## config.mk

```make
export PLATFORM = asap7
export DESIGN_NAME = multicycle_ctrl_flat
export DESIGN_NICKNAME = d
export VERILOG_FILES = /design/src/rtl/multicycle_ctrl_pkg.sv /design/src/rtl/multicycle_ctrl_if.sv /design/src/rtl/multicycle_ctrl_dec.sv /design/src/rtl/multicycle_ctrl.sv /design/src/flat_wrapper.sv
export SDC_FILE = /design/constraint.sdc
export NUM_CORES = 1
export LEC_CHECK = 0
export BUFFER_PORTS_ARGS = -buffer_cell BUFx2_ASAP7_75t_R
export CAP_MARGIN = 20
export CORE_MARGIN = 1.2
export CORE_UTILIZATION = 41
export CORNER = BC
export CTS_CLUSTER_DIAMETER = 10
export CTS_CLUSTER_SIZE = 8
export DETAILED_ROUTE_END_ITERATION = 6
export HOLD_SLACK_MARGIN = 8.0
export PLACE_DENSITY = 0.82
export SLEW_MARGIN = 40
export SYNTH_ARGS = -nofsm -noshare
export SYNTH_HDL_FRONTEND = slang
export SYNTH_SLANG_ARGS = --single-unit
```

## constraint.sdc

```tcl
# times in ps, capacitances in fF
create_clock -name clk -period 180 [get_ports clk]
set_input_delay 18 -clock clk [delete_from_list [all_inputs] [get_ports clk]]
set_output_delay 18 -clock clk [all_outputs]
set_load 1 [all_outputs]
```

## src/rtl/multicycle_ctrl_pkg.sv

```systemverilog
// Shared types and encodings for the MIPS-lite multi-cycle controller:
// FSM states, opcode/funct constants, mux select encodings and the control word.
package ctrl_pkg;

  typedef enum logic [2:0] {
    S_FETCH  = 3'd0,
    S_DECODE = 3'd1,
    S_EXEC   = 3'd2,
    S_MEM    = 3'd3,
    S_WB     = 3'd4
  } state_t;

  localparam logic [5:0] OP_RTYPE = 6'b000000;
  localparam logic [5:0] OP_ORI   = 6'b001101;
  localparam logic [5:0] OP_LUI   = 6'b001111;
  localparam logic [5:0] OP_LW    = 6'b100011;
  localparam logic [5:0] OP_SW    = 6'b101011;
  localparam logic [5:0] OP_BEQ   = 6'b000100;
  localparam logic [5:0] OP_J     = 6'b000010;
  localparam logic [5:0] OP_JAL   = 6'b000011;
  localparam logic [5:0] FN_ADDU  = 6'b100001;
  localparam logic [5:0] FN_SUBU  = 6'b100011;
  localparam logic [5:0] FN_JR    = 6'b001000;

  localparam logic [2:0] ALU_ADD   = 3'd0;
  localparam logic [2:0] ALU_SUB   = 3'd1;
  localparam logic [2:0] ALU_OR    = 3'd2;
  localparam logic [2:0] ALU_PASSB = 3'd3;

  localparam logic [1:0] EXT_ZERO = 2'd0;
  localparam logic [1:0] EXT_SIGN = 2'd1;
  localparam logic [1:0] EXT_LUI  = 2'd2;

  localparam logic [1:0] NPC_PC4    = 2'd0;
  localparam logic [1:0] NPC_BRANCH = 2'd1;
  localparam logic [1:0] NPC_JUMP   = 2'd2;
  localparam logic [1:0] NPC_REG    = 2'd3;

  // One-hot instruction class; all-zero means an unknown encoding.
  typedef struct packed {
    logic addu;
    logic subu;
    logic jr;
    logic ori;
    logic lui;
    logic lw;
    logic sw;
    logic beq;
    logic j;
    logic jal;
  } iclass_t;

  typedef struct packed {
    logic       ir_write;
    logic       pc_write;
    logic [1:0] npc_sel;
    logic       reg_write;
    logic       reg_dst;
    logic       ra_write;
    logic       alu_src;
    logic [1:0] ext_op;
    logic [2:0] alu_op;
    logic       mem_read;
    logic       mem_write;
    logic       mem_to_reg;
    logic       pc_to_reg;
    logic       retire;
  } ctrl_out_t;

  function automatic logic is_rtype_alu(input iclass_t c);
    return c.addu | c.subu;
  endfunction

  function automatic logic is_mem_access(input iclass_t c);
    return c.lw | c.sw;
  endfunction

endpackage

```

## src/rtl/multicycle_ctrl_if.sv

```systemverilog
// Controller <-> datapath/memory bundle: latched IR, status and handshakes in,
// mux selects and write strobes out.
interface multicycle_ctrl_if;

  logic [31:0] ir;
  logic        zero;
  logic        imem_ready;
  logic        dmem_ready;
  logic        IRWrite;
  logic        PCWrite;
  logic [1:0]  NPCSel;
  logic        RegWrite;
  logic        RegDst;
  logic        raWrite;
  logic        ALUSrc;
  logic [1:0]  ExtOp;
  logic [2:0]  ALUOp;
  logic        MemRead;
  logic        MemWrite;
  logic        MemtoReg;
  logic        PCtoReg;
  logic        retire;

  modport master (
    input  ir, zero, imem_ready, dmem_ready,
    output IRWrite, PCWrite, NPCSel, RegWrite, RegDst, raWrite, ALUSrc,
           ExtOp, ALUOp, MemRead, MemWrite, MemtoReg, PCtoReg, retire
  );

  modport slave (
    output ir, zero, imem_ready, dmem_ready,
    input  IRWrite, PCWrite, NPCSel, RegWrite, RegDst, raWrite, ALUSrc,
           ExtOp, ALUOp, MemRead, MemWrite, MemtoReg, PCtoReg, retire
  );

endinterface

```

## src/rtl/multicycle_ctrl_dec.sv

```systemverilog
// Combinational classification of the latched instruction word into a one-hot
// class; only opcode and funct fields matter.
module instr_class_dec
  import ctrl_pkg::*;
(
  input  logic [31:0] ir,
  output iclass_t     cls,
  output logic        cls_valid
);

  logic [5:0] op_s;
  logic [5:0] fn_s;
  logic       unused_ir_s;

  assign op_s        = ir[31:26];
  assign fn_s        = ir[5:0];
  assign unused_ir_s = ^ir[25:6];

  // Opcode/funct lookup; anything unlisted leaves every class bit clear.
  always_comb begin
    cls = '0;
    case (op_s)
      OP_RTYPE: begin
        case (fn_s)
          FN_ADDU: cls.addu = 1'b1;
          FN_SUBU: cls.subu = 1'b1;
          FN_JR:   cls.jr   = 1'b1;
          default: cls      = '0;
        endcase
      end
      OP_ORI:  cls.ori = 1'b1;
      OP_LUI:  cls.lui = 1'b1;
      OP_LW:   cls.lw  = 1'b1;
      OP_SW:   cls.sw  = 1'b1;
      OP_BEQ:  cls.beq = 1'b1;
      OP_J:    cls.j   = 1'b1;
      OP_JAL:  cls.jal = 1'b1;
      default: cls     = '0;
    endcase
  end

  assign cls_valid = |cls;

endmodule

```

## src/rtl/multicycle_ctrl.sv

```systemverilog
// Multi-cycle FETCH/DECODE/EXEC/MEM/WB sequencer for the MIPS-lite datapath.
// Control outputs are decoded from state and instruction class.
module multicycle_ctrl
  import ctrl_pkg::*;
#(
  parameter int RA_IDX = 31
) (
  input  logic                clk,
  input  logic                reset,
  multicycle_ctrl_if.master   bus
);

  // The link register index is fixed in the datapath mux; raWrite only means r31.
  localparam logic RA_HARDWIRED = (RA_IDX == 32'sd31);

  state_t    state_q, state_d;
  logic      run_q;
  iclass_t   cls_s;
  logic      cls_valid_s;
  ctrl_out_t out_s;
  ctrl_out_t out_g_s;

  instr_class_dec u_dec (
    .ir        (bus.ir),
    .cls       (cls_s),
    .cls_valid (cls_valid_s)
  );

  // Next-state and Moore control decode.
  always_comb begin
    out_s   = '0;
    state_d = state_q;
    case (state_q)
      S_FETCH: begin
        if (bus.imem_ready) begin
          out_s.ir_write = 1'b1;
          out_s.pc_write = 1'b1;
          out_s.npc_sel  = NPC_PC4;
          state_d        = S_DECODE;
        end else begin
          state_d = S_FETCH;
        end
      end
      S_DECODE: begin
        if (cls_valid_s) begin
          state_d = S_EXEC;
        end else begin
          out_s.retire = 1'b1;
          state_d      = S_FETCH;
        end
      end
      S_EXEC: begin
        if (is_rtype_alu(cls_s)) begin
          out_s.alu_op = cls_s.subu ? ALU_SUB : ALU_ADD;
          state_d      = S_WB;
        end else if (cls_s.ori) begin
          out_s.alu_src = 1'b1;
          out_s.ext_op  = EXT_ZERO;
          out_s.alu_op  = ALU_OR;
          state_d       = S_WB;
        end else if (cls_s.lui) begin
          out_s.alu_src = 1'b1;
          out_s.ext_op  = EXT_LUI;
          out_s.alu_op  = ALU_PASSB;
          state_d       = S_WB;
        end else if (is_mem_access(cls_s)) begin
          out_s.alu_src = 1'b1;
          out_s.ext_op  = EXT_SIGN;
          out_s.alu_op  = ALU_ADD;
          state_d       = S_MEM;
        end else if (cls_s.beq) begin
          out_s.alu_op   = ALU_SUB;
          out_s.pc_write = bus.zero;
          out_s.npc_sel  = bus.zero ? NPC_BRANCH : NPC_PC4;
          out_s.retire   = 1'b1;
          state_d        = S_FETCH;
        end else if (cls_s.j | cls_s.jal) begin
          // jal links PC+4 of itself, which the datapath already holds in PC.
          out_s.pc_write  = 1'b1;
          out_s.npc_sel   = NPC_JUMP;
          out_s.reg_write = cls_s.jal;
          out_s.ra_write  = cls_s.jal & RA_HARDWIRED;
          out_s.pc_to_reg = cls_s.jal;
          out_s.retire    = 1'b1;
          state_d         = S_FETCH;
        end else if (cls_s.jr) begin
          out_s.pc_write = 1'b1;
          out_s.npc_sel  = NPC_REG;
          out_s.retire   = 1'b1;
          state_d        = S_FETCH;
        end else begin
          out_s.retire = 1'b1;
          state_d      = S_FETCH;
        end
      end
      S_MEM: begin
        out_s.mem_read  = cls_s.lw;
        out_s.mem_write = cls_s.sw;
        if (bus.dmem_ready || !is_mem_access(cls_s)) begin
          if (cls_s.lw) begin
            state_d = S_WB;
          end else begin
            out_s.retire = 1'b1;
            state_d      = S_FETCH;
          end
        end else begin
          state_d = S_MEM;
        end
      end
      S_WB: begin
        out_s.reg_write  = 1'b1;
        out_s.reg_dst    = is_rtype_alu(cls_s);
        out_s.mem_to_reg = cls_s.lw;
        out_s.retire     = 1'b1;
        state_d          = S_FETCH;
      end
      default: begin
        state_d = S_FETCH;
      end
    endcase
  end

  // run_q keeps the controller parked and silent until the first edge after reset.
  always_ff @(posedge clk or negedge reset) begin
    if (!reset) begin
      state_q <= S_FETCH;
      run_q   <= 1'b0;
    end else begin
      run_q   <= 1'b1;
      state_q <= run_q ? state_d : S_FETCH;
    end
  end

  assign out_g_s = run_q ? out_s : '0;

  assign bus.IRWrite  = out_g_s.ir_write;
  assign bus.PCWrite  = out_g_s.pc_write;
  assign bus.NPCSel   = out_g_s.npc_sel;
  assign bus.RegWrite = out_g_s.reg_write;
  assign bus.RegDst   = out_g_s.reg_dst;
  assign bus.raWrite  = out_g_s.ra_write;
  assign bus.ALUSrc   = out_g_s.alu_src;
  assign bus.ExtOp    = out_g_s.ext_op;
  assign bus.ALUOp    = out_g_s.alu_op;
  assign bus.MemRead  = out_g_s.mem_read;
  assign bus.MemWrite = out_g_s.mem_write;
  assign bus.MemtoReg = out_g_s.mem_to_reg;
  assign bus.PCtoReg  = out_g_s.pc_to_reg;
  assign bus.retire   = out_g_s.retire;

endmodule

```

## src/flat_wrapper.sv

```systemverilog
// flat-port wrapper written by rule: the top's interface ports become plain ports
module multicycle_ctrl_flat import ctrl_pkg::*;
#(
  parameter int RA_IDX = 31
)
  (clk, reset, bus_ir, bus_zero, bus_imem_ready, bus_dmem_ready, bus_IRWrite, bus_PCWrite, bus_NPCSel, bus_RegWrite, bus_RegDst, bus_raWrite, bus_ALUSrc, bus_ExtOp, bus_ALUOp, bus_MemRead, bus_MemWrite, bus_MemtoReg, bus_PCtoReg, bus_retire);
  multicycle_ctrl_if bus_i ();
  input  logic clk;
  input  logic reset;
  input wire logic [$bits(bus_i.ir)-1:0] bus_ir;
  input wire logic [$bits(bus_i.zero)-1:0] bus_zero;
  input wire logic [$bits(bus_i.imem_ready)-1:0] bus_imem_ready;
  input wire logic [$bits(bus_i.dmem_ready)-1:0] bus_dmem_ready;
  output wire logic [$bits(bus_i.IRWrite)-1:0] bus_IRWrite;
  output wire logic [$bits(bus_i.PCWrite)-1:0] bus_PCWrite;
  output wire logic [$bits(bus_i.NPCSel)-1:0] bus_NPCSel;
  output wire logic [$bits(bus_i.RegWrite)-1:0] bus_RegWrite;
  output wire logic [$bits(bus_i.RegDst)-1:0] bus_RegDst;
  output wire logic [$bits(bus_i.raWrite)-1:0] bus_raWrite;
  output wire logic [$bits(bus_i.ALUSrc)-1:0] bus_ALUSrc;
  output wire logic [$bits(bus_i.ExtOp)-1:0] bus_ExtOp;
  output wire logic [$bits(bus_i.ALUOp)-1:0] bus_ALUOp;
  output wire logic [$bits(bus_i.MemRead)-1:0] bus_MemRead;
  output wire logic [$bits(bus_i.MemWrite)-1:0] bus_MemWrite;
  output wire logic [$bits(bus_i.MemtoReg)-1:0] bus_MemtoReg;
  output wire logic [$bits(bus_i.PCtoReg)-1:0] bus_PCtoReg;
  output wire logic [$bits(bus_i.retire)-1:0] bus_retire;
  assign bus_i.ir = bus_ir;
  assign bus_i.zero = bus_zero;
  assign bus_i.imem_ready = bus_imem_ready;
  assign bus_i.dmem_ready = bus_dmem_ready;
  assign bus_IRWrite = bus_i.IRWrite;
  assign bus_PCWrite = bus_i.PCWrite;
  assign bus_NPCSel = bus_i.NPCSel;
  assign bus_RegWrite = bus_i.RegWrite;
  assign bus_RegDst = bus_i.RegDst;
  assign bus_raWrite = bus_i.raWrite;
  assign bus_ALUSrc = bus_i.ALUSrc;
  assign bus_ExtOp = bus_i.ExtOp;
  assign bus_ALUOp = bus_i.ALUOp;
  assign bus_MemRead = bus_i.MemRead;
  assign bus_MemWrite = bus_i.MemWrite;
  assign bus_MemtoReg = bus_i.MemtoReg;
  assign bus_PCtoReg = bus_i.PCtoReg;
  assign bus_retire = bus_i.retire;
  multicycle_ctrl #(.RA_IDX(RA_IDX)) u_core (.clk(clk), .reset(reset), .bus(bus_i));
endmodule
```

After elaboration in Yosys (flattened, before gate mapping)
Cells that the tools add are included.

storage, ports and cells
  output and inout bits = 18
  flip-flop bits (word level) = 4
  input bits = 37
  logic and storage cells = 84

operators by class
  reduce and logical (&&, ||, !) cells = 5
  multiplexer cells = 60
  bitwise operators = 3
  eq/ne operators = 14

operators by type and width
  cell                count
  $mux 3              13
  $mux 1              26
  $eq 6x6->1 const B  4
  $mux 4              6
  $eq 6x4->1 const B  3
  $mux 18             1
  $mux 2              7
  $eq 6x2->1 const B  2
  $mux 6              2
  $pmux 3 s4          1
  $reduce_or 10->1    1
  $mux 7              1
  $eq 3x2->1 const B  2
  $eq 6x3->1 const B  1
  $logic_not 6->1     1
  $pmux 3 s2          1
  $pmux 1 s4          1
  $eq 3x1->1 const B  1
  $eq 3x3->1 const B  1
  $logic_not 3->1     1
  $or 1x1->1          3
  $pmux 1 s2          1
  $logic_not 1->1     1
  $logic_or 1x1->1    1

Longest topological paths before layout
Gate-level depths: netlist of the first run.

  depth after elaboration = 12
  mapped depth = 6
  mapped depth without buffers = 5

Modules after synthesis
From an unflattened synthesis of the first run, not the netlist that was laid out.

second synthesis, totals
  cells, all modules = 103
  area total of the unflattened synthesis = 10.002 um^2

by module, submodules not included
  module           seq. area each (um^2)  area an instance (um^2)  cells each  times used
  multicycle_ctrl  1.516                  6.561                    62          1
  instr_class_dec  0.000                  3.441                    41          1

Worst setup path after synthesis of the first run
No wires, ideal clock.

  path type = input -> output
  from = input bus_ir[29]
  to = output bus_PCWrite
  slack = 13.5 ps
  data required time = 162.0 ps
  buffers on the path = 1
  stages = 6
  data arrival time = 148.5 ps
  path through = OR5x1 -> BUFx3 -> OR4x1 -> AND2x4 -> AND2x4 -> AO21x2

between the ends
  longest elaborated chain between the ends = 11
  elaborated cells between the ends (all ways) = 28
  those cells by class = eq/ne: 7; mux: 17; bitwise: 3; reduce/logical: 1

RTL lines
  what                                                  line                                          text
  start, declared                                       flat_wrapper.sv:10                            input wire logic [$bits(bus_i.ir)-1:0] bus_ir;
  $eq 6x2->1 / $logic_not 6->1 (equally long branches)  multicycle_ctrl_dec.sv:22                     case (op_s)
  $mux 1 / $mux 3 (equally long branches)               n/a
  $or 1x1->1 / $mux 3 (equally long branches)           multicycle_ctrl.sv:77, multicycle_ctrl.sv:86
  $mux 3                                                multicycle_ctrl.sv:77                         end else if (cls_s.j | cls_s.jal) begin
  $mux 3                                                multicycle_ctrl.sv:71                         end else if (cls_s.beq) begin
  $mux 4                                                multicycle_ctrl.sv:66                         end else if (is_mem_access(cls_s)) begin
  $mux 4                                                multicycle_ctrl.sv:61                         end else if (cls_s.lui) begin
  $mux 4                                                multicycle_ctrl.sv:56                         end else if (cls_s.ori) begin
  $mux 4 *                                              multicycle_ctrl.sv:53                         if (is_rtype_alu(cls_s)) begin
  $pmux 3 s2 *                                          multicycle_ctrl.sv:33                         case (state_q)
  $mux 18 *                                             multicycle_ctrl.sv:134                        assign out_g_s = run_q ? out_s : '0;
  end, declared                                         flat_wrapper.sv:15                            output wire logic [$bits(bus_i.PCWrite)-1:0] bus_PCWrite;

Mark *: on every way between the ends. The rest lies on a longest branch, timed or not.

Worst setup path in the final report of the first run
  from = register u_core.state_q[0]
  to = output bus_NPCSel[0]

between the ends
  longest elaborated chain between the ends = 3
  elaborated cells between the ends (all ways) = 4
  those cells by class = eq/ne: 1; mux: 2; reduce/logical: 1

RTL lines
  what                                                  line                    text
  start, declared                                       multicycle_ctrl.sv:16   state_t state_q, state_d;
  start signal, assigned                                multicycle_ctrl.sv:130  state_q <= run_q ? state_d : S_FETCH;
  $eq 3x2->1 / $logic_not 3->1 (equally long branches)  multicycle_ctrl.sv:33
  $pmux 3 s2 *                                          multicycle_ctrl.sv:33
  $mux 18 *                                             multicycle_ctrl.sv:134
  end, declared                                         flat_wrapper.sv:16      output wire logic [$bits(bus_i.NPCSel)-1:0] bus_NPCSel;

Marked as above.

==> metrics.txt, run 1 <==
Worst-path clk slew=between 7 and 8 ps; Critical Path End Type=output port; critical path required time=around 160 ps; M2 wire length=between 80 and 90 µm; failing checks=setup timing; number of routed nets with antenna violations=0; sequential share of power=23.4%; Final Setup Violations=9; Syn Area/Cell=0.102 µm²; post-place setup slack=~0.42 ps; total grt overflow=0; worst skew pair latency=25 ps; share of cells above drive strength 1=between 50 and 60%; Initial Util=44.4%; Worst VDD drop=0.00274 V; CTS tree=done; cells after synthesis=86; largest net degree at the start of global routing=9; CP Launch Type=register; post-synthesis cell type count=26; Worst slew margin=between 80% and 90%; Clk pwr share=35.0%; Leakage Power=10.8 nW; wire length on M4=~35 µm; # IOs=55; die area=49.5 µm²; largest fanout on the critical path=6; routability congestion estimate=0.452; Core Footprint=approximately 20 µm²; Routed WL per cell=1.53 µm; Max-Cap Viols=0; Clock Sink Count=4; Net Sw Frac=34.4%; Die Y=7.03 µm; final hold violation count=0; post-DP HPWL=~210 µm; Rows=16; cell-internal power=0.0000665 W; Crit Path Class=reg2out; Via Count=1,048; die width=7.03 µm; Max H-tree Level=1; nets=183; Max Clk Rate=5230 MHz; Synth area leader=DFFASRHQNx1; number of synthesis warnings=1; crit path time final=191 ps; WP data arrival=173 ps; Antenna Cells=0; unrepaired setup endpoints after global routing=yes; routed wl M3=134 µm; final worst-path cycle share=106%; Routed WL=269 µm; Vias/cell=around 6.0; Synth area leaders=DFFASRHQNx1, AND2x2, AND3x1, INVx1, AND4x1; first-pass GRT wire length=435 µm; Num CTS Buffers=3; Yosys reg bits=4; IO Port Bufs=33; P per Cell Area=6860 mW/mm²; post-synth top area share=17.2%; Residual DRC=0; CTS root buf=BUFx2; actual slew at the worst max-slew pin=roughly 37 ps; setup ws final=-11.0 ps; Gate power share=between 40% and 50%; Pre-antenna DRT Iters=2; clock skew=around 0.83 ps; status=finished, violations left; Iter 0 DRT Violations=22; sequential area share after synthesis=17.2%; worst hold path type=in2async; area delta synth->final=67.9%; vias in the first global route=1,017; synthesized area=8.81 µm²; fin util=roughly 75%; clock buffer depth=2; GRT Resource Usage Total=6.57%; Sw Pwr=0.0000349 W; final max-slew violation count=0
final cells by class:
class,count,area [µm²]
clock buffer,3,0.219
fill,103,5.04
tie,6,0.262
multi-input combinational,60,6.36
inverter,15,0.656
timing repair buffer,56,4.84
tap,32,0.933
sequential,4,1.52
registers in the layout, summed over array words and instances (netlist names):
name and cells:
u_core.run_q 1, u_core.state_q 3
cells by family after synthesis:
logic type | after synthesis | synth area share (%)
AOI/OAI and AO/OA | 17 | 22.7
buffers and inverters | 20 | 11.8
DFF | 4 | 17.2
other | 2 | 0.993
and+or+nand+nor | 43 | 47.4
cells in the final DEF (no fill, tap or decap), drive strengths merged, types with 3 or more instances in the layout:
master	Yosys	routed
BUF	5	59
INV	15	15
AND2	11	11
AND3	8	8
AND4	6	6
TIEHI	1	5
OR3	4	4
DFFASRHQN	4	4
AO21	4	4
AND5	3	3
OR5	3	3
NOR2	3	3
OAI21	3	3
OA21	3	3
synth_stat cells (all sizes together):
cell,count
NAND2,2
BUF,5
AO32,2
OA211,2
AND3,8
OR3,4
AND5,3
TIEHI,1
OAI21,3
OR5,3
OAI22,1
OA31,1
NOR2,3
OA21,3
AND4,6
INV,15
AO221,1
DFFASRHQN,4
OR2,1
TIELO,1
AND2,11
AO21,4
OR4,2
final timing paths:
path                                   start                 to  slack, ps  cells past startpoint
max in group asynchronous              reset  u_core.state_q[2]        160                      3
hold reg to reg                 u_core.run_q  u_core.state_q[0]         67                      3
setup reg to reg           u_core.state_q[2]  u_core.state_q[0]         26                      5
min in group clk              bus_imem_ready  u_core.state_q[0]         21                      3
setup / recovery           u_core.state_q[0]      bus_NPCSel[0]        -11                      5
hold / removal                         reset  u_core.state_q[0]          9                      3
metal layers:
layer / share of wire (%) / vias to the layer above / GRT usage, %
M1: - / 419 / -
M2: 31 / 518 / 12.7
M3: 50 / 90 / 14.0
M4: 13 / 21 / 2.17
M5: 5.6 / 0 / 2.99
M6: 0 / 0 / 0
M7: 0 / - / 0
per-stage QoR:
stage	power, W	setup TNS, ps	cells	cell area [µm²]	hold WS (ps)
floorplan	0.0000423	0	90	8.98	1.10
global placement	0.0000614	0	163	13.1	14.6
detailed placement	0.0000621	0	163	13.1	15.1
CTS	0.000100	-58.2	175	14.6	9.44
global route	0.000105	-106	176	14.8	9.60
finish	0.000101	-55.0	176	14.8	9.46
power groups by stage:
| stage | sequential [W] | combinational (W) | clock [W] |
|---|---|---|---|
| after floorplan | 0.0000234 | 0.0000190 | 0 |
| after global placement | 0.0000240 | 0.0000374 | 0 |
| after global routing | 0.0000238 | 0.0000441 | 0.0000374 |
| final | 0.0000237 | 0.0000422 | 0.0000355 |
| after detailed placement | 0.0000240 | 0.0000381 | 0 |
| after CTS | 0.0000237 | 0.0000415 | 0.0000352 |
critical path, stage by stage (launching register included):
cell and delay (ps):
DFFASRHQNx1 52, AND4x2 34, AND2x4 17, AND2x4 14, AND3x1 17, BUFx3 13
timing repair:
item,in CTS,in global routing
endpoints found under the setup margin,7,11
setup buffers,7,2
endpoints found under the hold margin,4,0
resized for setup,15,4
hold buffers,2,0
pin swaps,3,5
Note: power is estimated with default switching activity, not from simulation.
==> inputs of run 2 (changes only) <==
Settings changed: CELL_PAD_IN_SITES_DETAIL_PLACEMENT set to 1, CELL_PAD_IN_SITES_GLOBAL_PLACEMENT set to 2, CORE_UTILIZATION 41 to 20, PLACE_DENSITY 0.82 to 0.79.
==> run 2 against run 1 <==
Compared with the run above:
- the flow still finishes with violations (setup timing)
- sequential cell count is the same
- largest cell class unchanged
- global-route usage is 2.0 points lower
- cell count rose by 9.1%
- register-to-register slack hardly changed
- count of clock-buffer cells in the layout stayed put
- via count down 4.2%
- critical endpoint is now bus_ExtOp[1]
- sequential share of layout area is 0.27 points lower
==> metrics.txt, run 2 (same netlist as run 1, synthesis figures left out) <==
CP Launch Point=u_core.state_q[0]; Routed WL per cell=approximately 1.5 µm; Max-Cap Viols=0; fin util=35.6%; vias in the first global route=1,095; status=finished, violations left; non-filler cells, final=192; nets=183; die width=9.04 µm; Multi-input gate area=between 6 and 7 µm²; GRT Resource Usage Total=4.58%; Die Y=9.04 µm; Worst VDD drop=0.000918 V; register area=between 1.5 and 2 µm²; Rows=24; routability congestion estimate=0.484; first-pass GRT wire length=473 µm; final hold violation count=0; WP data arrival=between 150 and 200 ps; critical path required time=162 ps; Core Footprint=42.7 µm²; post-DP HPWL=250 µm; Clock Sink Count=4; Worst slew margin=87.3%; number of routed nets with antenna violations=0; Crit Path Class=reg2out; Max Clk Rate=5150 MHz; WHS=10.3 ps; Critical R2R Launch=u_core.state_q[2]; area delta synth->final=72.4%; IO Port Bufs=33; CP Launch Type=register; max FFs per register=3; Final Setup Violations=10; total grt overflow=0; P per Cell Area=6730 mW/mm²; most common cell after layout, fill and taps aside=BUFx2; Critical Path End Type=output port; Biggest register=u_core.state_q; cell-internal power=0.0000673 W; Initial Util=between 20% and 30%; Antenna Cells=0; largest fanout on the critical path=6; worst hold path type=in2async; final worst-path cycle share=108%; Sw Pwr=0.0000349 W; Max H-tree Level=1; failing checks=setup timing; unrepaired setup endpoints after global routing=yes; largest net degree at the start of global routing=9; # IOs=55; Gate power share=~42%; Worst-path clk slew=7 ps; Num CTS Buffers=3; crit path time final=between 150 and 200 ps; CTS root buf=BUFx2; Routed WL=292 µm; Leakage Power=10.6 nW; clock buffer depth=2; actual slew at the worst max-slew pin=40.7 ps; setup ws final=-14.4 ps; Pre-antenna DRT Iters=2; Cells after DPL=182; Net Sw Frac=34.2%; Clk pwr share=34.5%; sequential share of power=a little under a quarter; final max-slew violation count=0; share of cells above drive strength 1=55.6%; worst skew pair latency=roughly 25 ps; most frequent cells in the layout=BUFx2, BUFx3, INVx1, AND3x1, AND2x2; Vias/cell=~5.2; Via Count=1,004; CTS tree=done; clock skew=0.905 ps; registers with the most flip-flops=u_core.state_q: 3 flops, u_core.run_q: 1 flops; die area=81.6 µm²; Iter 0 DRT Violations=22; Residual DRC=0; FILL cells=300
run 2: worst max-delay path, cell delays in order, from the launching register on:
cell	delay [ps]
DFFASRHQNx1	53
AND4x2	35
AND2x4	17
BUFx6f	13
AND3x1	18
BUFx3	13
run 2: per-layer routing:
metal	wire [µm]	track usage, %	vias to the layer above	part of all wire, %
M7	0	0	-	0
M6	0	0	0	0
M5	14	1.51	0	4.8
M4	25	2.12	19	8.6
M3	149	10.0	59	51
M2	102	8.42	507	35
M1	-	-	419	-
run 2: timing repair:
action / in CTS / in global routing
hold buffers: 2 / 0
pin swaps: 3 / 0
gates cloned: 0 / 0
setup endpoints to repair: 9 / 11
setup buffers: 3 / 2
hold endpoints to repair: 4 / 0
resized for setup: 18 / 1
run 2: worst paths after layout:
check                                     to  slack (ps)  cells after the start
max                             bus_ExtOp[1]         -14                      5
min                        u_core.state_q[0]          10                      3
max reg2reg                u_core.state_q[0]          25                      5
min reg2reg                u_core.state_q[0]          63                      2
max in group asynchronous  u_core.state_q[2]         159                      3
min in group clk           u_core.state_q[0]          20                      3
run 2: power by group through the flow:
stage	clock (W)	combinational (W)	sequential [W]
3_5_place_dp	0	0.0000388	0.0000243
3_3_place_gp	0	0.0000382	0.0000243
2_1_floorplan	0	0.0000190	0.0000234
6_report	0.0000353	0.0000431	0.0000238
5_1_grt	0.0000376	0.0000455	0.0000240
4_1_cts	0.0000357	0.0000423	0.0000239
run 2: per-stage QoR:
stage	setup TNS [ps]	setup WS (ps)	power [W]	area, µm²
after floorplan	0	13.5	0.0000423	8.98
after global placement	0	2.21	0.0000624	13.8
after detailed placement	0	1.17	0.0000631	13.8
after CTS	-93.8	-14.7	0.000102	14.9
after global routing	-148	-19.8	0.000107	15.2
final	-90.8	-14.4	0.000102	15.2
run 2: layout make-up:
cell class	count	share of cell area (%)
Multi-Input combinational cell	60	41.9
Timing Repair Buffer	56	31.4
Sequential cell	4	9.99
Tap cell	48	9.22
Inverter	15	4.32
Tie cell	6	1.73
Clock buffer	3	1.44
==> inputs of run 3 (changes only) <==
Settings changed: CORE_MARGIN 1.2 to 1.
==> run 3 against run 2 <==
Compared with the run above:
- the run still ends with setup timing unresolved
- via count grew 0.20%
- sequential power is essentially flat
- utilization decreased by 0.38 points
- clock power fell by 2%
- first-iteration DRC count decreased by 32%
- register-to-register slack barely moved
- global-route usage increased by 0.18 points
- critical path depth unchanged
- largest power group unchanged
==> metrics.txt, run 3 (same netlist as run 1, synthesis figures left out) <==
P per Cell Area=6720 mW/mm²; die area=74.6 µm²; area delta synth->final=70.5%; Residual DRC=0; nets=183; unrepaired setup endpoints after global routing=yes; Final Setup Violations=10; # IOs=55; Worst slew margin=86.8%; Routed WL=294 µm; Max Clk Rate=approximately 5100 MHz; wire length on M4=22 µm; clock buffer depth=2; post-DP HPWL=251 µm; Initial Util=20.6%; crit path time final=roughly 200 ps; Rows=24; Pre-antenna DRT Iters=2; actual slew at the worst max-slew pin=42.1 ps; global-route M3 utilization=10.4%; Worst VDD drop=0.000970 V; final max-slew violation count=0; grt M4 use=2.12%; TNS Setup=-103 ps; GRT Resource Usage Total=4.76%; final hold violation count=0; first-pass GRT wire length=between 400 and 500 µm; Via Count=1,006; die width=8.64 µm; Die Y=8.64 µm; total grt overflow=0; Placed Instance Area=13.8 µm²; Vias/cell=5.24; CTS tree=done; Top Usage Layer GRT=M3; status=finished, violations left; final worst-path cycle share=109%; total power=0.000101 W; M2 Use GR=between 8 and 9%; critical path required time=162 ps; M2 wire length=108 µm; WHS=9.93 ps; WP data arrival=178 ps; Biggest register=u_core.state_q; failing checks=setup timing; max FFs per register=3; number of routed nets with antenna violations=0; Antenna Cells=0; largest fanout on the critical path=7; Worst-path clk slew=7 ps; share of cells above drive strength 1=approximately 56%; most common cell after layout, fill and taps aside=BUFx3; routability congestion estimate=0.498; Num CTS Buffers=3; worst skew pair latency=between 20 and 25 ps; Max-Cap Viols=0; setup ws final=-16.2 ps; Leakage Power=10.3 nW; IO Port Bufs=33; CP Launch Type=register; registers with the most flip-flops=u_core.state_q: 3 flops, u_core.run_q: 1 flops; clock skew=roughly 0.88 ps; Routed WL per cell=1.53 µm; CTS root buf=BUFx2; Clock Sink Count=4; Crit Path Class=reg2out; worst hold path type=in2async; vias in the first global route=1,097; Max H-tree Level=1; Iter 0 DRT Violations=15; largest net degree at the start of global routing=9; most frequent cells in the layout=BUFx3, BUFx2, INVx1, AND2x2, AND3x1; fin util=35.2%; Critical Path End Type=output port; routed wl M3=149 µm; Core Footprint=between 40 and 50 µm²; Post-Layout Inst Area=15.0 µm²
-- run 3: layer usage --
metal  part of all wire (%)  up-vias
M1                        -      419
M2                       37      522
M3                       51       47
M4                      7.5       18
M5                      4.8        0
M6                        0        0
M7                        0        -
-- run 3: path summary, 6_finish.rpt --
| path | start | endpoint | slack (ps) | depth (start not counted) |
|---|---|---|---|---|
| min reg2reg | u_core.run_q | u_core.state_q[0] | 69 | 3 |
| min in group clk | bus_imem_ready | u_core.state_q[0] | 21 | 3 |
| max reg2reg | u_core.state_q[2] | u_core.state_q[0] | 26 | 5 |
| min | reset | u_core.state_q[2] | 10 | 3 |
| max | u_core.state_q[0] | bus_ExtOp[1] | -16 | 5 |
| max in group asynchronous | reset | u_core.state_q[1] | 159 | 3 |
-- run 3: metrics by stage --
step	instances	setup slack [ps]
floorplan	90	13.5
global placement	181	2.29
detailed placement	181	2.21
CTS	190	-15.7
global route	192	-19.8
finish	192	-16.2
-- run 3: power by group --
| part | switching, W | total [W] | internal [W] |
|---|---|---|---|
| clock network | 0.0000128 | 0.0000347 | 0.0000219 |
| registers | 0.00000130 | 0.0000239 | 0.0000226 |
| logic | 0.0000200 | 0.0000422 | 0.0000222 |
-- run 3: critical path, stage by stage, from the launching register on --
cell	delay, ps
DFFASRHQNx1	55
AND4x2	36
AND2x4	17
BUFx6f	12
AND3x1	19
BUFx3	13
-- run 3: area by class of cell --
cell class | count | area (µm²)
Fill cell | 300 | 27.7
Timing Repair Buffer | 56 | 4.67
Clock buffer | 3 | 0.219
Multi-Input combinational cell | 60 | 6.30
Tie cell | 6 | 0.262
Tap cell | 48 | 1.40
Inverter | 15 | 0.656
Sequential cell | 4 | 1.52
-- run 3: repair_timing --
| action | 4_1_cts | 5_1_grt |
|---|---|---|
| hold endpoints to repair | 4 | 0 |
| setup buffers | 5 | 3 |
| cloned | 0 | 0 |
| hold buffers | 2 | 0 |
| pin swaps | 4 | 0 |
| setup endpoints to repair | 10 | 11 |
| gates resized for setup | 13 | 2 |
